## config.mk

```make
export PLATFORM = ihp-sg13g2
export DESIGN_NAME = nabp_filtered_ram_rotate_control_flat
export DESIGN_NICKNAME = d
export VERILOG_FILES = /design/src/rtl/nabp_filtered_ram_rotate_control_if.sv /design/src/rtl/nabp_filtered_ram_rotate_control.sv /design/src/flat_wrapper.sv
export SDC_FILE = /design/constraint.sdc
export NUM_CORES = 1
export LEC_CHECK = 0
export BUFFER_PORTS_ARGS = -buffer_cell sg13g2_buf_2
export CAP_MARGIN = 20
export CORE_UTILIZATION = 51
export CTS_CLUSTER_SIZE = 6
export DETAILED_ROUTE_END_ITERATION = 12
export PLACE_DENSITY_LB_ADDON = 0.1
export SLEW_MARGIN = 20
export SYNTH_ARGS = -nofsm -noshare
export SYNTH_HDL_FRONTEND = slang
export SYNTH_SLANG_ARGS = --single-unit
```

## constraint.sdc

```tcl
create_clock -name clk_out -period 2.7 [get_ports clk_out]
set_input_delay 0 -clock clk_out [delete_from_list [all_inputs] [get_ports clk_out]]
set_output_delay 0 -clock clk_out [all_outputs]
set_load 0.1 [all_outputs]
```

## src/rtl/nabp_filtered_ram_rotate_control_if.sv

```systemverilog
// Host / processing / swappable-buffer bundle for the filtered-RAM rotate controller.
// master = the rotate controller, slave = the surrounding host, processing and buffer logic.
interface nabp_filtered_ram_rotate_control_if #(
  parameter int unsigned NUM_BUFS = 3,
  parameter int unsigned ANGLE_W  = 9,
  parameter int unsigned S_W      = 9,
  parameter int unsigned DATA_W   = 16
);
  localparam int unsigned NCH = NUM_BUFS - 1;

  logic [ANGLE_W-1:0]         hs_angle;
  logic                       hs_has_next_angle;
  logic                       hs_next_angle_ack;
  logic                       hs_next_angle;
  logic [S_W-1:0]             hs_s_val;
  logic [NCH*S_W-1:0]         pr_s_val;
  logic                       pr_next_angle;
  logic                       pr_done;
  logic                       pr_next_angle_ack;
  logic [NCH*ANGLE_W-1:0]     pr_angle;
  logic [NCH-1:0]             pr_angle_valid;
  logic [NCH*DATA_W-1:0]      pr_val;
  logic [NUM_BUFS-1:0]        sw_fill_kick;
  logic [NUM_BUFS-1:0]        sw_fill_done;
  logic [NUM_BUFS*S_W-1:0]    sw_hs_s_val;
  logic [NUM_BUFS*S_W-1:0]    sw_pr_s_val;
  logic [NUM_BUFS*DATA_W-1:0] sw_pr_val;

  modport master (
    input  hs_angle, hs_has_next_angle, hs_next_angle_ack,
    input  pr_s_val, pr_next_angle, pr_done,
    input  sw_fill_done, sw_hs_s_val, sw_pr_val,
    output hs_next_angle, hs_s_val,
    output pr_next_angle_ack, pr_angle, pr_angle_valid, pr_val,
    output sw_fill_kick, sw_pr_s_val
  );

  modport slave (
    output hs_angle, hs_has_next_angle, hs_next_angle_ack,
    output pr_s_val, pr_next_angle, pr_done,
    output sw_fill_done, sw_hs_s_val, sw_pr_val,
    input  hs_next_angle, hs_s_val,
    input  pr_next_angle_ack, pr_angle, pr_angle_valid, pr_val,
    input  sw_fill_kick, sw_pr_s_val
  );
endinterface

```

## src/rtl/nabp_filtered_ram_rotate_control.sv

```systemverilog
// Rotates NUM_BUFS filtered-RAM buffers between one host-fill role and NUM_BUFS-1 processing channels.
// Optional macro NABP_ROTATE_STALL_COUNT_EN enables the saturating stall_cnt counter.
module nabp_filtered_ram_rotate_control #(
  parameter int unsigned NUM_BUFS = 3,
  parameter int unsigned ANGLE_W  = 9,
  parameter int unsigned S_W      = 9,
  parameter int unsigned DATA_W   = 16
) (
  input  logic        clk_out,
  input  logic        reset_n,
  nabp_filtered_ram_rotate_control_if.master bus,
  output logic [15:0] stall_cnt
);
  localparam int unsigned NCH   = NUM_BUFS - 1;
  localparam int unsigned SEL_W = $clog2(NUM_BUFS);
  localparam int unsigned CNT_W = $clog2(NUM_BUFS);

  typedef enum logic [2:0] {
    ST_READY, ST_FILL, ST_PRIME, ST_STEADY, ST_DRAIN, ST_WAIT_DONE
  } state_t;

  state_t                         r_state, w_state_nxt;
  logic [SEL_W-1:0]               r_rotate_sel;
  logic [CNT_W-1:0]               r_cnt, w_cnt_nxt;
  logic                           r_fill_kick;
  logic                           r_valid_d;
  logic [NCH-1:0]                 r_pr_angle_valid;
  logic [NCH-1:0][ANGLE_W-1:0]    r_pr_angle;
  logic                           w_rotate;
  logic                           w_hs_next;
  logic                           w_pr_ack;
  logic                           w_fill_done;
  logic [SEL_W-1:0]               w_fill_buf;
  logic [SEL_W-1:0]               w_chan_buf [NCH];

  // Buffer serving a role: (role - rotate_sel) mod NUM_BUFS without a divider.
  function automatic logic [SEL_W-1:0] role_to_buf(input int unsigned role,
                                                   input logic [SEL_W-1:0] sel);
    int unsigned b;
    if (role >= 32'(sel)) b = role - 32'(sel);
    else                  b = role + NUM_BUFS - 32'(sel);
    return SEL_W'(b);
  endfunction

  always_comb begin : role_map
    w_fill_buf = role_to_buf(0, r_rotate_sel);
    for (int unsigned c = 0; c < NCH; c++) w_chan_buf[c] = role_to_buf(c + 1, r_rotate_sel);
  end

  always_comb begin : data_mux
    bus.hs_s_val    = bus.sw_hs_s_val[32'(w_fill_buf)*S_W +: S_W];
    bus.pr_val      = '0;
    bus.sw_pr_s_val = '0;
    for (int unsigned c = 0; c < NCH; c++) begin
      bus.pr_val[c*DATA_W +: DATA_W] = bus.sw_pr_val[32'(w_chan_buf[c])*DATA_W +: DATA_W];
      bus.sw_pr_s_val[32'(w_chan_buf[c])*S_W +: S_W] = bus.pr_s_val[c*S_W +: S_W];
    end
  end

  // The kick cycle masks a stale done from the buffer that was just handed to the host.
  always_comb begin : fill_ctrl
    w_fill_done                  = bus.sw_fill_done[w_fill_buf] & ~r_fill_kick;
    bus.sw_fill_kick             = '0;
    bus.sw_fill_kick[w_fill_buf] = r_fill_kick;
  end

  always_comb begin : fsm_comb
    w_state_nxt = r_state;
    w_cnt_nxt   = r_cnt;
    w_rotate    = 1'b0;
    w_hs_next   = 1'b0;
    w_pr_ack    = 1'b0;
    case (r_state)
      ST_READY: begin
        w_hs_next = 1'b1;
        if (bus.hs_next_angle_ack) begin
          w_rotate    = 1'b1;
          w_state_nxt = ST_FILL;
        end
      end
      ST_FILL: begin
        if (w_fill_done) begin
          w_hs_next = 1'b1;
          if (bus.hs_next_angle_ack) begin
            w_rotate    = 1'b1;
            w_pr_ack    = 1'b1;
            w_state_nxt = ST_PRIME;
            w_cnt_nxt   = CNT_W'(1);
          end
        end
      end
      ST_PRIME, ST_STEADY: begin
        if (w_fill_done && bus.pr_next_angle) begin
          w_hs_next = bus.hs_has_next_angle;
          if (bus.hs_next_angle_ack || !bus.hs_has_next_angle) begin
            w_rotate = 1'b1;
            w_pr_ack = 1'b1;
            if (r_state == ST_PRIME) begin
              if (r_cnt == CNT_W'(NUM_BUFS - 2)) w_state_nxt = ST_STEADY;
              else                               w_cnt_nxt   = r_cnt + CNT_W'(1);
            end else if (!bus.hs_has_next_angle) begin
              w_state_nxt = ST_DRAIN;
              w_cnt_nxt   = CNT_W'(1);
            end
          end
        end
      end
      ST_DRAIN: begin
        if (bus.pr_next_angle) begin
          w_rotate = 1'b1;
          w_pr_ack = 1'b1;
          if (r_cnt == CNT_W'(NUM_BUFS - 2)) w_state_nxt = ST_WAIT_DONE;
          else                               w_cnt_nxt   = r_cnt + CNT_W'(1);
        end
      end
      ST_WAIT_DONE: begin
        if (bus.pr_done) w_state_nxt = ST_READY;
      end
      default: w_state_nxt = ST_READY;
    endcase
  end

  assign bus.hs_next_angle     = w_hs_next;
  assign bus.pr_next_angle_ack = w_pr_ack;

  always_ff @(posedge clk_out) begin : ctrl_regs
    if (!reset_n) begin
      r_state          <= ST_READY;
      r_rotate_sel     <= '0;
      r_cnt            <= '0;
      r_fill_kick      <= 1'b0;
      r_valid_d        <= 1'b0;
      r_pr_angle_valid <= '0;
    end else begin
      r_state     <= w_state_nxt;
      r_cnt       <= w_cnt_nxt;
      r_fill_kick <= w_rotate;
      if (w_rotate) begin
        r_rotate_sel     <= (r_rotate_sel == SEL_W'(NUM_BUFS - 1)) ? '0 : r_rotate_sel + SEL_W'(1);
        r_valid_d        <= bus.hs_has_next_angle;
        r_pr_angle_valid <= {r_pr_angle_valid[NCH-2:0], r_valid_d};
      end
    end
  end

  // Angle pipeline carries no reset; its valid bits qualify it.
  always_ff @(posedge clk_out) begin : angle_pipe
    if (w_rotate) r_pr_angle <= {r_pr_angle[NCH-2:0], bus.hs_angle};
  end

  assign bus.pr_angle       = r_pr_angle;
  assign bus.pr_angle_valid = r_pr_angle_valid;

`ifdef NABP_ROTATE_STALL_COUNT_EN
  logic [15:0] r_stall_cnt;

  // Cycles where processing waits on an unfinished fill.
  always_ff @(posedge clk_out) begin : stall_counter
    if (!reset_n) begin
      r_stall_cnt <= '0;
    end else if ((r_state == ST_PRIME || r_state == ST_STEADY) && bus.pr_next_angle &&
                 !w_fill_done && (r_stall_cnt != 16'hFFFF)) begin
      r_stall_cnt <= r_stall_cnt + 16'd1;
    end
  end

  assign stall_cnt = r_stall_cnt;
`else
  assign stall_cnt = 16'h0000;
`endif

endmodule

```

## src/flat_wrapper.sv

```systemverilog
// flat-port wrapper written by rule: the top's interface ports become plain ports
module nabp_filtered_ram_rotate_control_flat 
#(
  parameter int unsigned NUM_BUFS = 3,
  parameter int unsigned ANGLE_W  = 9,
  parameter int unsigned S_W      = 9,
  parameter int unsigned DATA_W   = 16
)
  (clk_out, reset_n, stall_cnt, bus_hs_angle, bus_hs_has_next_angle, bus_hs_next_angle_ack, bus_pr_s_val, bus_pr_next_angle, bus_pr_done, bus_sw_fill_done, bus_sw_hs_s_val, bus_sw_pr_val, bus_hs_next_angle, bus_hs_s_val, bus_pr_next_angle_ack, bus_pr_angle, bus_pr_angle_valid, bus_pr_val, bus_sw_fill_kick, bus_sw_pr_s_val);
  nabp_filtered_ram_rotate_control_if #(.NUM_BUFS(NUM_BUFS), .ANGLE_W(ANGLE_W), .S_W(S_W), .DATA_W(DATA_W)) bus_i ();
  input  logic clk_out;
  input  logic reset_n;
  output logic [15:0] stall_cnt;
  input wire logic [$bits(bus_i.hs_angle)-1:0] bus_hs_angle;
  input wire logic [$bits(bus_i.hs_has_next_angle)-1:0] bus_hs_has_next_angle;
  input wire logic [$bits(bus_i.hs_next_angle_ack)-1:0] bus_hs_next_angle_ack;
  input wire logic [$bits(bus_i.pr_s_val)-1:0] bus_pr_s_val;
  input wire logic [$bits(bus_i.pr_next_angle)-1:0] bus_pr_next_angle;
  input wire logic [$bits(bus_i.pr_done)-1:0] bus_pr_done;
  input wire logic [$bits(bus_i.sw_fill_done)-1:0] bus_sw_fill_done;
  input wire logic [$bits(bus_i.sw_hs_s_val)-1:0] bus_sw_hs_s_val;
  input wire logic [$bits(bus_i.sw_pr_val)-1:0] bus_sw_pr_val;
  output wire logic [$bits(bus_i.hs_next_angle)-1:0] bus_hs_next_angle;
  output wire logic [$bits(bus_i.hs_s_val)-1:0] bus_hs_s_val;
  output wire logic [$bits(bus_i.pr_next_angle_ack)-1:0] bus_pr_next_angle_ack;
  output wire logic [$bits(bus_i.pr_angle)-1:0] bus_pr_angle;
  output wire logic [$bits(bus_i.pr_angle_valid)-1:0] bus_pr_angle_valid;
  output wire logic [$bits(bus_i.pr_val)-1:0] bus_pr_val;
  output wire logic [$bits(bus_i.sw_fill_kick)-1:0] bus_sw_fill_kick;
  output wire logic [$bits(bus_i.sw_pr_s_val)-1:0] bus_sw_pr_s_val;
  assign bus_i.hs_angle = bus_hs_angle;
  assign bus_i.hs_has_next_angle = bus_hs_has_next_angle;
  assign bus_i.hs_next_angle_ack = bus_hs_next_angle_ack;
  assign bus_i.pr_s_val = bus_pr_s_val;
  assign bus_i.pr_next_angle = bus_pr_next_angle;
  assign bus_i.pr_done = bus_pr_done;
  assign bus_i.sw_fill_done = bus_sw_fill_done;
  assign bus_i.sw_hs_s_val = bus_sw_hs_s_val;
  assign bus_i.sw_pr_val = bus_sw_pr_val;
  assign bus_hs_next_angle = bus_i.hs_next_angle;
  assign bus_hs_s_val = bus_i.hs_s_val;
  assign bus_pr_next_angle_ack = bus_i.pr_next_angle_ack;
  assign bus_pr_angle = bus_i.pr_angle;
  assign bus_pr_angle_valid = bus_i.pr_angle_valid;
  assign bus_pr_val = bus_i.pr_val;
  assign bus_sw_fill_kick = bus_i.sw_fill_kick;
  assign bus_sw_pr_s_val = bus_i.sw_pr_s_val;
  nabp_filtered_ram_rotate_control #(.NUM_BUFS(NUM_BUFS), .ANGLE_W(ANGLE_W), .S_W(S_W), .DATA_W(DATA_W)) u_core (.clk_out(clk_out), .reset_n(reset_n), .bus(bus_i), .stall_cnt(stall_cnt));
endmodule
```

Yosys cells after proc, flatten, opt, wreduce, memory -nomap -nowiden
Index checks and enable logic that the tools add are counted.
- output and inout bits: 109
- memories kept: 0
- bits in read-only memories: 0
- word-level logic and storage cells: 103
- memory bits (writable): 0
- latch bits: 0
- bits in registers: 29
- bits of input ports: 111
- shifts and indexed selects: 7
- multiply operators: 3
- equality and inequality tests: 17
- muxes and demuxes: 40
- add/sub/neg operators: 10
- bitwise logic cells: 4
- reductions and logical operators: 9
- divide/modulo/power cells: 0
- order comparisons: 5
- operator list (kind ; count):
    48-bit by 7-bit variable part select with 16-bit output ; 2
    6-bit negator with 34-bit output ; 2
    9-bit by 34-bit variable shift with 27-bit output, first input constant ; 2
    9-bit by 34-bit variable part select with 27-bit output ; 2
    3-bit two-way mux ; 11
    27-bit AND ; 1
    27-bit bitwise mux ; 1
    27-bit by 7-bit variable part select with 9-bit output ; 1
    2-bit two-way mux ; 12
    2-bit by 4-bit multiplier with 6-bit output, second input constant ; 3
    3-bit one-hot mux with 5 select lines ; 1
    10-bit AND reduction ; 1
    1-bit two-way mux ; 9
    2-bit by 1-bit != test with 1-bit output, second input constant ; 4
    2-bit != test, second input constant ; 4
    1-bit by 2-bit subtractor with 2-bit output, first input constant ; 4
    7-bit AND reduction ; 1
    3-bit by 2-bit == test with 1-bit output, second input constant ; 2
    3-bit == test, second input constant ; 2
    1-bit one-hot mux with 3 select lines ; 2
    2-bit one-hot mux with 3 select lines ; 1
    2-bit by 1-bit adder with 2-bit output, second input constant ; 2
    1-bit by 2-bit >= comparator with 1-bit output, first input constant ; 2
    1-bit one-hot mux with 4 select lines ; 1
    20 further kinds ; 22

Longest topological paths before layout
Gate-level depths: netlist of the first run.
- word-level depth: 8
- gate-level depth with buffers: 9
- gate-level depth less buffers: 6

Worst setup path before layout of the first run
OpenSTA, ideal clock, no wires.
- kind: flip-flop to output port
- start point: reg u_core.r_rotate_sel[0]
- end point: out bus_sw_fill_kick[0]
- stages on the path, launching flop included: 7
- arrival time: 1652 ps
- data required time: 2700 ps
- path buffers: 4
- setup slack: 1048 ps
- cell sequence: dfrbpq_1 > buf_8 > buf_2 > buf_2 > buf_1 > nor2_1 > nor3_1
- word-level cells in the longest chain between the ends: 7
- elaborated cells between the ends (all ways): 10
- classes of those cells: add/sub: 2; order compare: 3; mux: 3; bitwise: 1; reduce/logical: 1
- RTL lines (element ; RTL line ; text):
    start: declaration ; nabp_filtered_ram_rotate_control.sv:23 ; logic [SEL_W-1:0] r_rotate_sel;
    start signal: assignment ; nabp_filtered_ram_rotate_control.sv:139 ; r_rotate_sel <= (r_rotate_sel == SEL_W'(NUM_BUFS - 1)) ? '0 : r_rotate_sel + SEL_W'(1);
    2-bit subtractor (tied with other cells) ; nabp_filtered_ram_rotate_control.sv:41 ; else b = role + NUM_BUFS - 32'(sel);
    2-bit two-way mux * ; nabp_filtered_ram_rotate_control.sv:40 ; if (role >= 32'(sel)) b = role - 32'(sel);
    2-bit by 3-bit < comparator with 1-bit output (implied by the code) or 2-bit by 1-bit >= comparator with 1-bit output (tied branches) ; nabp_filtered_ram_rotate_control.sv:64 ; bus.sw_fill_kick[w_fill_buf] = r_fill_kick;
    1-bit logical AND (implied by the code) ; nabp_filtered_ram_rotate_control.sv:64 ;
    1-bit two-way mux (implied by the code) ; nabp_filtered_ram_rotate_control.sv:64 ;
    1-bit demux with 2-bit select * ; nabp_filtered_ram_rotate_control.sv:64 ;
    3-bit AND (no line) * ; n/a ;
    end: declaration ; flat_wrapper.sv:29 ; output wire logic [$bits(bus_i.sw_fill_kick)-1:0] bus_sw_fill_kick;
Mark *: on every way between the ends. The rest lies on a longest branch, timed or not.

Final worst setup path of the first run
- start point: reg u_core.r_rotate_sel[0]
- end point: out bus_pr_val[26]
- word-level cells in the longest chain between the ends: 3
- elaborated cells between the ends (all ways): 5
- classes of those cells: add/sub: 2; order compare: 1; shift: 1; mux: 1
- RTL lines (element ; RTL line ; text):
    1-bit by 2-bit subtractor with 2-bit output (tied with other cells) ; nabp_filtered_ram_rotate_control.sv:41 ;
    2-bit two-way mux * ; nabp_filtered_ram_rotate_control.sv:40 ;
    48-bit by 7-bit variable part select with 16-bit output * ; nabp_filtered_ram_rotate_control.sv:55 ; bus.pr_val[c*DATA_W +: DATA_W] = bus.sw_pr_val[32'(w_chan_buf[c])*DATA_W +: DATA_W];
    end: declaration ; flat_wrapper.sv:28 ; output wire logic [$bits(bus_i.pr_val)-1:0] bus_pr_val;
Marked as above.

==> flow_summary.ini, run 1 <==
[synthesis]
ys_top_cells_by_count = o21ai_1, mux2_1, a21oi_1
synth_cells = 461
yosys.cell_count.top_type = o21ai_1
yosys.area.top_type = dfrbpq_1
yosysUniqueCellTypes = 28
ys.warnings.count = 1
synthesis.area_sq_um = 5788
yosys.area.top_type_share_pct = 24.55
synthFlopType = dfrbpq_1
yosysSeqAreaShare_pct = 24.55
syn_area_per_cell_sq_um = 12.56
netlist_top_cells_area = dfrbpq_1, mux2_1, o21ai_1
ys_ff_latch = 29

[cts]
clkLatencyLatePin_ns = 0.21
clkSinkCount = 29
tritoncts = done
root_buffer = buf_4
cts_buffer_depth = 2
clkSlewWorstSetupHoldPaths_ns = 0.04
postCtsSetupBuffers = 0
cts.htree.levels = 3
cts_buffers = 9

[global_route]
grt_max_degree = 9
grt_pass1_wl_microns = 25600
gr-total-overflow = 0
antenna_found_initial = 0
grt_pass1_vias = 3826
gr-usage-all-layers_pct = 11.34

[final_layout]
num-fill-cells = 541
post-route-cell-area_sq_um = 8103
area_growth_pct = 40.00
multi_input_area_sq_um = 3810
antenna_cells = 0
area.sequential_sq_um = 1421
drive_above_1_share_pct = 29.66
finalNetCount = 835

[route]
drcViolationCount = 0
drt_pass1_iterations = 5
antenna_left = 0
drt-total-wl_microns = 17390
via_count = 3954
wl_per_cell_microns = 23.99
drt_iter0_markers = 242
avgViaCountPerCell = 5.454

[timing]
maxSlewViolCount = 0
period_needed_ns = 2.181
tightest_slew_ns = 0.3186
hold_violations = 0
max_slew_margin_pct = 87.29
fin_crit_sh_pct = 80.79
max_freq_mhz = 458.4
finalSetupTns_ns = 0
rsz0062_at_grt = no
finalSetupViolCount = 0
skew_ns = 0.004861
drv_fanout = 0

[setup_path]
crit_fanout = 8
crit_path_end_kind = output pin
worst-endpoint-required_ns = 2.70
path_cells = buf_1 > buf_1 > buf_1 > buf_1 > buf_1 > buf_1 > buf_1 > nand2b_1 > o21ai_1 > a21oi_1 > buf_2
arrival_ns = 2.18
crit_family = buffers and inverters
crit_buf_inv = 8
cp-start-kind = flop
critPathSlowestCell = dfrbpq_1
cpMostUsedCell = buf_1
crit_type = reg2out
critPathMaxStageDelay_ns = 0.22

[placement]
numPortBuffers = 203
post_dp_cell_area_sq_um = 7793
hpwl_microns = 14580
place_congestion = 0.6455

[floorplan]
rows = 27
die_h_microns = 141.5
fp.coreArea_sq_um = 10830
ios = 220
die_area_sq_um = 20030
start_util_pct = 53.46
taps = 0
die_w_microns = 141.5

[outcome]
outcome = finished, final reports clean

[worst_hold_path]
hp-class = in2reg

[power]
p_per_area_nw_per_um2 = 580.0
vdd_drop_max_mv = 6.382
p_leak_nw = 222.7
power.total_mw = 4.700

[job]
max_cap_violations = 0
## timing repair
item                                   CTS  global route
endpoints found under the hold margin   10             0
resized for setup                        0             0
hold buffers                            10             0
## cell type report
type                    instances  share of cell area (%)
multi-input cells             371                   47.02
repair buffers                265                   29.40
flip-flops and latches         29                   17.53
tie cells                      45                   4.030
clock buffers                   9                   1.612
clock inverters                 3                  0.2015
inverters                       3                  0.2015
## report_power, final
part	internal (mW)	switching, mW
registers	0.823	0.0842
logic	0.858	2.70
clock network	0.125	0.109
## registers in the layout (all words and copies together), names as in the netlist
| signal | count |
|---|---|
| u_core.bus.pr_angle | 18 |
| u_core.bus.pr_angle_valid | 2 |
| u_core.r_cnt | 2 |
| u_core.r_fill_kick | 1 |
| u_core.r_rotate_sel | 2 |
| u_core.r_state | 3 |
| u_core.r_valid_d | 1 |
## metrics by stage
step	utilization, %	setup slack [ns]	std cells	hold slack (ns)
2_1_floorplan	-	1.048	504	0.1032
3_5_place_dp	71.98	0.8064	703	0.1885
4_1_cts	74.85	0.5629	725	0.07213
5_1_grt	74.85	0.3299	725	0.07075
3_3_place_gp	71.98	0.9527	703	0.1869
6_report	74.85	0.5187	725	0.07605
## final timing paths
kind                       endpoint              startpoint  cells after the start  slack [ns]
min                u_core.r_valid_d   bus_hs_has_next_angle                      3        0.08
max reg2reg  u_core.bus.pr_angle[9]       u_core.r_state[0]                      8        1.05
max                  bus_pr_val[26]  u_core.r_rotate_sel[0]                     11        0.52
min reg2reg         u_core.r_cnt[1]         u_core.r_cnt[1]                      1        0.29
## cell usage in the layout (no fill, tap or decap)
cell           synthesis  routed
a21o_1                 1       1
a21oi_1               58      58
a22oi_1                3       3
and2_1                11      11
and3_1                 3       3
and3_2                 2       2
buf_1                 46      52
buf_2                  6     203
buf_4                  0       9
dfrbpq_1              29      29
dlygate4sd3_1          0      10
inv_1                  3       6
mux2_1                59      59
nand2_1               38      38
nand2b_1              40      40
nand2b_2               1       1
nand3_1                1       1
nand3b_1               2       2
nand4_1                2       2
nor2_1                42      42
nor2b_1               27      27
nor3_1                 3       3
o21ai_1               66      66
or2_1                 10      10
or4_1                  1       1
tiehi                  1      29
tielo                  1      16
xnor2_1                1       1
## tightest hold or removal path: cells and delay by family
kind,cells,cell delay [ns]
buffers and inverters,1,0.07
AND/OR/NAND/NOR,1,0.07
multiplexers,1,0.11
## kinds of logic after synthesis
family	after synthesis	synth area share, %
mux	59	18.50
simple gates	183	26.87
buf+inv	59	9.373
xor+xnor	1	0.2508
flops	29	24.55
compound gates	128	20.22
other cells	2	0.2508
## routing by layer
metal   routed length [microns]  up-vias  share of wire (%)  global-route usage (%)
Metal3                     7252      159                 42                   16.56
Metal2                     9110     1750                 52                   29.89
Metal4                     1031        0                5.9                  0.5346
Metal5                        0        -                  0                       0
Metal1                        -     2045                  -                       -
(Power assumes the default switching activity.)
==> inputs of run 2 (changes only) <==
--- a/config.mk
+++ b/config.mk
@@ -5,9 +5,10 @@
 export SDC_FILE = /design/constraint.sdc
 export NUM_CORES = 1
 export LEC_CHECK = 0
+export ABC_AREA = 1
 export BUFFER_PORTS_ARGS = -buffer_cell sg13g2_buf_2
 export CAP_MARGIN = 20
-export CORE_UTILIZATION = 51
+export CORE_UTILIZATION = 39
 export CTS_CLUSTER_SIZE = 6
 export DETAILED_ROUTE_END_ITERATION = 12
 export PLACE_DENSITY_LB_ADDON = 0.1
==> constraint.sdc (replaced) <==
create_clock -name clk_out -period 2 [get_ports clk_out]
set_input_delay 0 -clock clk_out [delete_from_list [all_inputs] [get_ports clk_out]]
set_output_delay 0 -clock clk_out [all_outputs]
set_load 0.1 [all_outputs]
==> run 2 against run 1 <==
Effect of this change: sequential power up 37%; sequential cell count unchanged; clock power up 32%; largest cell class unchanged; worst hold slack worse by 0.0062 ns.
==> flow_summary.ini, run 2 <==
[outcome]
outcome = finished, final reports clean

[placement]
hpwl_microns = 13290
pre_cts_slack_ns = 0.4211
numPortBuffers = 203
dp_cells = 647
post_dp_cell_area_sq_um = 6579
place_congestion = 0.4926

[synthesis]
yosys.area.top_type_share_pct = 31.49
yosys.cell_count.top_type = o21ai_1
ys_ff_latch = 29
yosysUniqueCellTypes = 24
yosysSeqAreaShare_pct = 31.49
synth_cells = 405
yosys.area.top_type = dfrbpq_1
syn_area_per_cell_sq_um = 11.14
ys.warnings.count = 1
netlist_top_cells_area = dfrbpq_1, o21ai_1, nand2_1
ys_top_cells_by_count = o21ai_1, nand2_1, inv_1
synthesis.area_sq_um = 4512
synthFlopType = dfrbpq_1

[cts]
postCtsSetupBuffers = 0
postCtsHoldBufs = 10
clkLatencyLatePin_ns = 0.21
tritoncts = done
clkSlewWorstSetupHoldPaths_ns = 0.04
cts_resized = 0
cts_buffer_depth = 2
clkSinkCount = 29
cts_buffers = 9
root_buffer = buf_4
cts.htree.levels = 3

[timing]
hold_violations = 0
maxSlewViolCount = 0
max_freq_mhz = 604.8
period_needed_ns = 1.653
rsz0062_at_grt = no
fin_crit_sh_pct = 82.67
setup_ws_ns = 0.3465
tightest_slew_ns = 0.2895
skew_ns = 0.005664
finalSetupViolCount = 0
whs_ns = 0.06981
finalSetupTns_ns = 0
max_slew_margin_pct = 88.46
drv_fanout = 0

[floorplan]
ios = 220
rows = 28
taps = 0
die_h_microns = 142.6
die_area_sq_um = 20320
fp.coreArea_sq_um = 11330
die_w_microns = 142.6
start_util_pct = 39.83

[final_layout]
antenna_cells = 0
fin_util_pct = 60.81
area_growth_pct = 52.67
final_cell_mix = buf_2, o21ai_1, inv_1
finalNetCount = 779
drive_above_1_share_pct = 31.99
largest_reg_flops = 18
finalNonFillerCells = 669
post-route-cell-area_sq_um = 6889
layout_commonest_cell = buf_2

[setup_path]
critPathSlowestCell = xor2_1
crit_path_end_kind = output pin
crit_type = reg2out
startpoint = u_core.r_rotate_sel[0]
cp-start-kind = flop
r2r_start = u_core.r_rotate_sel[1]
crit_fanout = 8
critPathMaxStageDelay_ns = 0.30
worst-endpoint-required_ns = 2.00
cpMostUsedCell = buf_1
path_cells = xor2_1 > buf_1 > buf_1 > buf_1 > o21ai_1 > buf_2
arrival_ns = 1.65

[job]
max_cap_violations = 0

[route]
via_count = 3465
wl_per_cell_microns = 23.04
drt_pass1_iterations = 5
drt-total-wl_microns = 15410
drt_iter0_markers = 263
avgViaCountPerCell = 5.179
drcViolationCount = 0
antenna_left = 0

[power]
p_per_area_nw_per_um2 = 1111
power.share.sequential_pct = 16.2
switching_share_pct = 68.34
vdd_drop_max_mv = 18.39
switchingPower_mw = 5.229
p_leak_nw = 311.6
p_int_mw = 2.423
power_frac_comb_pct = 79.7
power.total_mw = 7.652
power_frac_clock_pct = 4.1

[global_route]
antenna_found_initial = 0
gr-usage-all-layers_pct = 9.687
gr-total-overflow = 0
grt_max_degree = 9
grt_pass1_wl_microns = 22550
grt_pass1_vias = 3484

[worst_hold_path]
hp-class = in2reg
min_from = bus_hs_has_next_angle
==> run 2: power by group through the flow <==
stage	combinational, mW	clock [mW]	sequential [mW]
final	6.10	0.311	1.24
after global routing	6.37	0.344	1.27
after CTS	6.08	0.319	1.25
after detailed placement	6.06	0	1.26
after global placement	6.04	0	1.25
after floorplan	4.22	0	1.88
==> run 2: logic make-up after synthesis <==
kind of cell	Yosys count	synth area share, %
buf+inv	103	15.28
other cells	2	0.3218
compound gates	137	29.29
flops	29	31.49
simple gates	132	22.97
xor+xnor	2	0.6436
==> run 2: critical path, delay by kind of cell (launching register included) <==
kind                   cells  cell delay (ns)
AO/OA/AOI/OAI              1             0.09
XOR/XNOR                   1             0.30
buffers and inverters      4             0.81
flip-flops                 1             0.24
==> run 2: final cells by class <==
class	count	area [sq um]
sequential	29	1421
clock inverter	3	16.33
timing repair buffer	248	2259
clock buffer	9	130.6
fill	677	4440
tie	45	326.6
inverter	64	348.4
multi-input combinational	271	2388
==> run 2: final timing paths <==
path                            slack (ns)  cells after the start                endpoint
worst max-delay path                  0.35                      6         bus_hs_s_val[7]
worst min-delay path                  0.07                      4        u_core.r_valid_d
worst max register to register        0.41                     13  u_core.bus.pr_angle[6]
worst min register to register        0.29                      2         u_core.r_cnt[1]
==> run 2: layer usage <==
layer | vias to the layer above | GRT usage, % | routed length [microns]
Metal1 | 1832 | - | -
Metal2 | 1555 | 23.37 | 7687
Metal3 | 75 | 16.15 | 7443
Metal4 | 3 | 0 | 279
Metal5 | - | 0 | 3
==> inputs of run 3 (changes only) <==
--- a/config.mk
+++ b/config.mk
@@ -5,10 +5,10 @@
 export SDC_FILE = /design/constraint.sdc
 export NUM_CORES = 1
 export LEC_CHECK = 0
-export ABC_AREA = 1
+export ABC_AREA = 0
 export BUFFER_PORTS_ARGS = -buffer_cell sg13g2_buf_2
 export CAP_MARGIN = 20
-export CORE_UTILIZATION = 39
+export CORE_UTILIZATION = 47
 export CTS_CLUSTER_SIZE = 6
 export DETAILED_ROUTE_END_ITERATION = 12
 export PLACE_DENSITY_LB_ADDON = 0.1
==> constraint.sdc (replaced) <==
create_clock -name clk_out -period 1.6 [get_ports clk_out]
set_input_delay 0 -clock clk_out [delete_from_list [all_inputs] [get_ports clk_out]]
set_output_delay 0 -clock clk_out [all_outputs]
set_load 0.1 [all_outputs]
==> run 3 against run 2 <==
Effect of this change: clock skew decreased by 0.0029 ns; cell area increased by 20%; utilization increased by 10 points; sequential power grew 23%; sequential share of layout area down 3.4 points; routed wire length is 11% higher; worst hold slack improved by 0.0094 ns; first-iteration DRC count down 19%; sequential cell count unchanged; global-route usage is 0.73 points higher; cell count grew 8.5%.
==> flow_summary.ini, run 3 (synthesized netlist as in run 1, its figures left out) <==
[outcome]
outcome = finished, final reports clean

[worst_hold_path]
hp-class = in2reg

[timing]
drv_fanout = 0
finalSetupTns_ns = 0
maxSlewViolCount = 0
max_slew_margin_pct = 87.38
finalSetupViolCount = 0
period_needed_ns = 1.443
hold_violations = 0
fin_crit_sh_pct = 90.16
max_freq_mhz = 693.2
skew_ns = 0.002762
tightest_slew_ns = 0.3164
setup_ws_ns = 0.1575

[global_route]
grt_max_degree = 9
gr-usage-all-layers_pct = 10.42
gr-total-overflow = 0
antenna_found_initial = 0
grt_pass1_wl_microns = 25340
grt_pass1_vias = 3797

[final_layout]
largest_reg_flops = 18
finalNetCount = 836
num-fill-cells = 588
layout_commonest_cell = buf_2
antenna_cells = 0
multi_input_area_sq_um = 3817
area.sequential_sq_um = 1422
fin_util_pct = 70.87
area_growth_pct = 43.07
finalNonFillerCells = 726
drive_above_1_share_pct = 32.09
final_cell_mix = buf_2, o21ai_1, mux2_1

[setup_path]
crit_family = buffers and inverters
crit_buf_inv = 5
cpMostUsedCell = buf_1
cp-start-kind = flop
crit_path_end_kind = output pin
arrival_ns = 1.44
crit_fanout = 8
path_cells = buf_1 > buf_1 > buf_1 > buf_1 > nor2_1 > a21oi_1 > buf_4
worst-endpoint-required_ns = 1.60
critPathMaxStageDelay_ns = 0.20
critPathSlowestCell = dfrbpq_1
crit_type = reg2out

[power]
p_leak_nw = 272.8
vdd_drop_max_mv = 21.69
p_per_area_nw_per_um2 = 973.9

[placement]
dp_cells = 704
pre_cts_slack_ns = 0.1567
numPortBuffers = 203
hpwl_microns = 14790
place_congestion = 0.6152

[route]
wl_metal4_microns = 905
antenna_left = 0
drt_pass1_iterations = 4
avgViaCountPerCell = 5.357
drt-total-wl_microns = 17180
drcViolationCount = 0
via_count = 3889
drt_iter0_markers = 212
wirelength_metal2_microns = 8873
wl_per_cell_microns = 23.66
dr_wl_metal3_microns = 7399

[floorplan]
ios = 220
rows = 28
die_area_sq_um = 21310
taps = 0
die_h_microns = 146.0
fp.coreArea_sq_um = 11680
start_util_pct = 49.53
die_w_microns = 146.0

[cts]
cts_buffer_depth = 2
clkLatencyLatePin_ns = 0.21
cts_buffers = 9
clkSlewWorstSetupHoldPaths_ns = 0.04
tritoncts = done
cts.htree.levels = 3
clkSinkCount = 29
root_buffer = buf_4

[job]
max_cap_violations = 0
-- run 3: cell types whose count changed in the layout (fill, tap and decap cells not counted), moves of 15 or more --
cell,previous run,this run
inv_1,67,6
mux2_1,0,59
a21oi_1,14,58
nand2b_1,0,40
a22oi_1,41,3
nand2_1,65,38
nor2b_1,9,27
nand3_1,17,1
buf_4,9,24
o21ai_1,81,66
-- run 3: worst paths after layout --
check,startpoint,to,slack (ns),cells past startpoint
worst max-delay path,u_core.r_rotate_sel[1],bus_pr_val[19],0.16,7
worst min-delay path,bus_hs_has_next_angle,u_core.r_valid_d,0.08,3
worst max register to register,u_core.r_rotate_sel[1],u_core.bus.pr_angle[13],0.20,8
worst min register to register,u_core.r_cnt[1],u_core.r_cnt[1],0.32,1
-- run 3: timing repair --
action	4_1_cts	5_1_grt
endpoints found under the hold margin	11	0
hold buffers	10	0
setup buffers	0	0
endpoints found under the setup margin	15	23
resized for setup	15	18
-- run 3: through the flow --
step           total power, mW  hold WS, ns  cell area (sq um)
2_1_floorplan            6.471       0.1032               6107
3_3_place_gp             7.424       0.1888               7845
3_5_place_dp             7.531       0.1909               7845
4_1_cts                  8.005      0.07845               8219
5_1_grt                  8.414      0.06549               8281
6_report                 8.065      0.07921               8281
-- run 3: final cells by class --
| class | instances | share of cell area, % |
|---|---|---|
| Sequential cell | 29 | 17.18 |
| Inverter | 3 | 0.1972 |
| Tie cell | 45 | 3.944 |
| Clock buffer | 9 | 1.578 |
| Multi-Input combinational cell | 371 | 46.10 |
| Clock inverter | 3 | 0.1972 |
| Timing Repair Buffer | 266 | 30.81 |
-- run 3: worst min-delay path: cells and delay by family --
kind | cells | cell delay, ns
mux | 1 | 0.11
buf+inv | 1 | 0.07
simple gates | 1 | 0.07
-- run 3: metal layers --
metal,part of all wire [%],track usage [%]
Metal2,52,26.13
Metal3,43,16.18
Metal4,5.3,0.6494
Metal5,0,0
-- run 3: where the power goes --
group	switching, mW	internal (mW)	total [mW]
combinational	4.56	1.58	6.14
sequential	0.144	1.39	1.53
clock	0.177	0.211	0.388
total	4.88	3.18	8.06
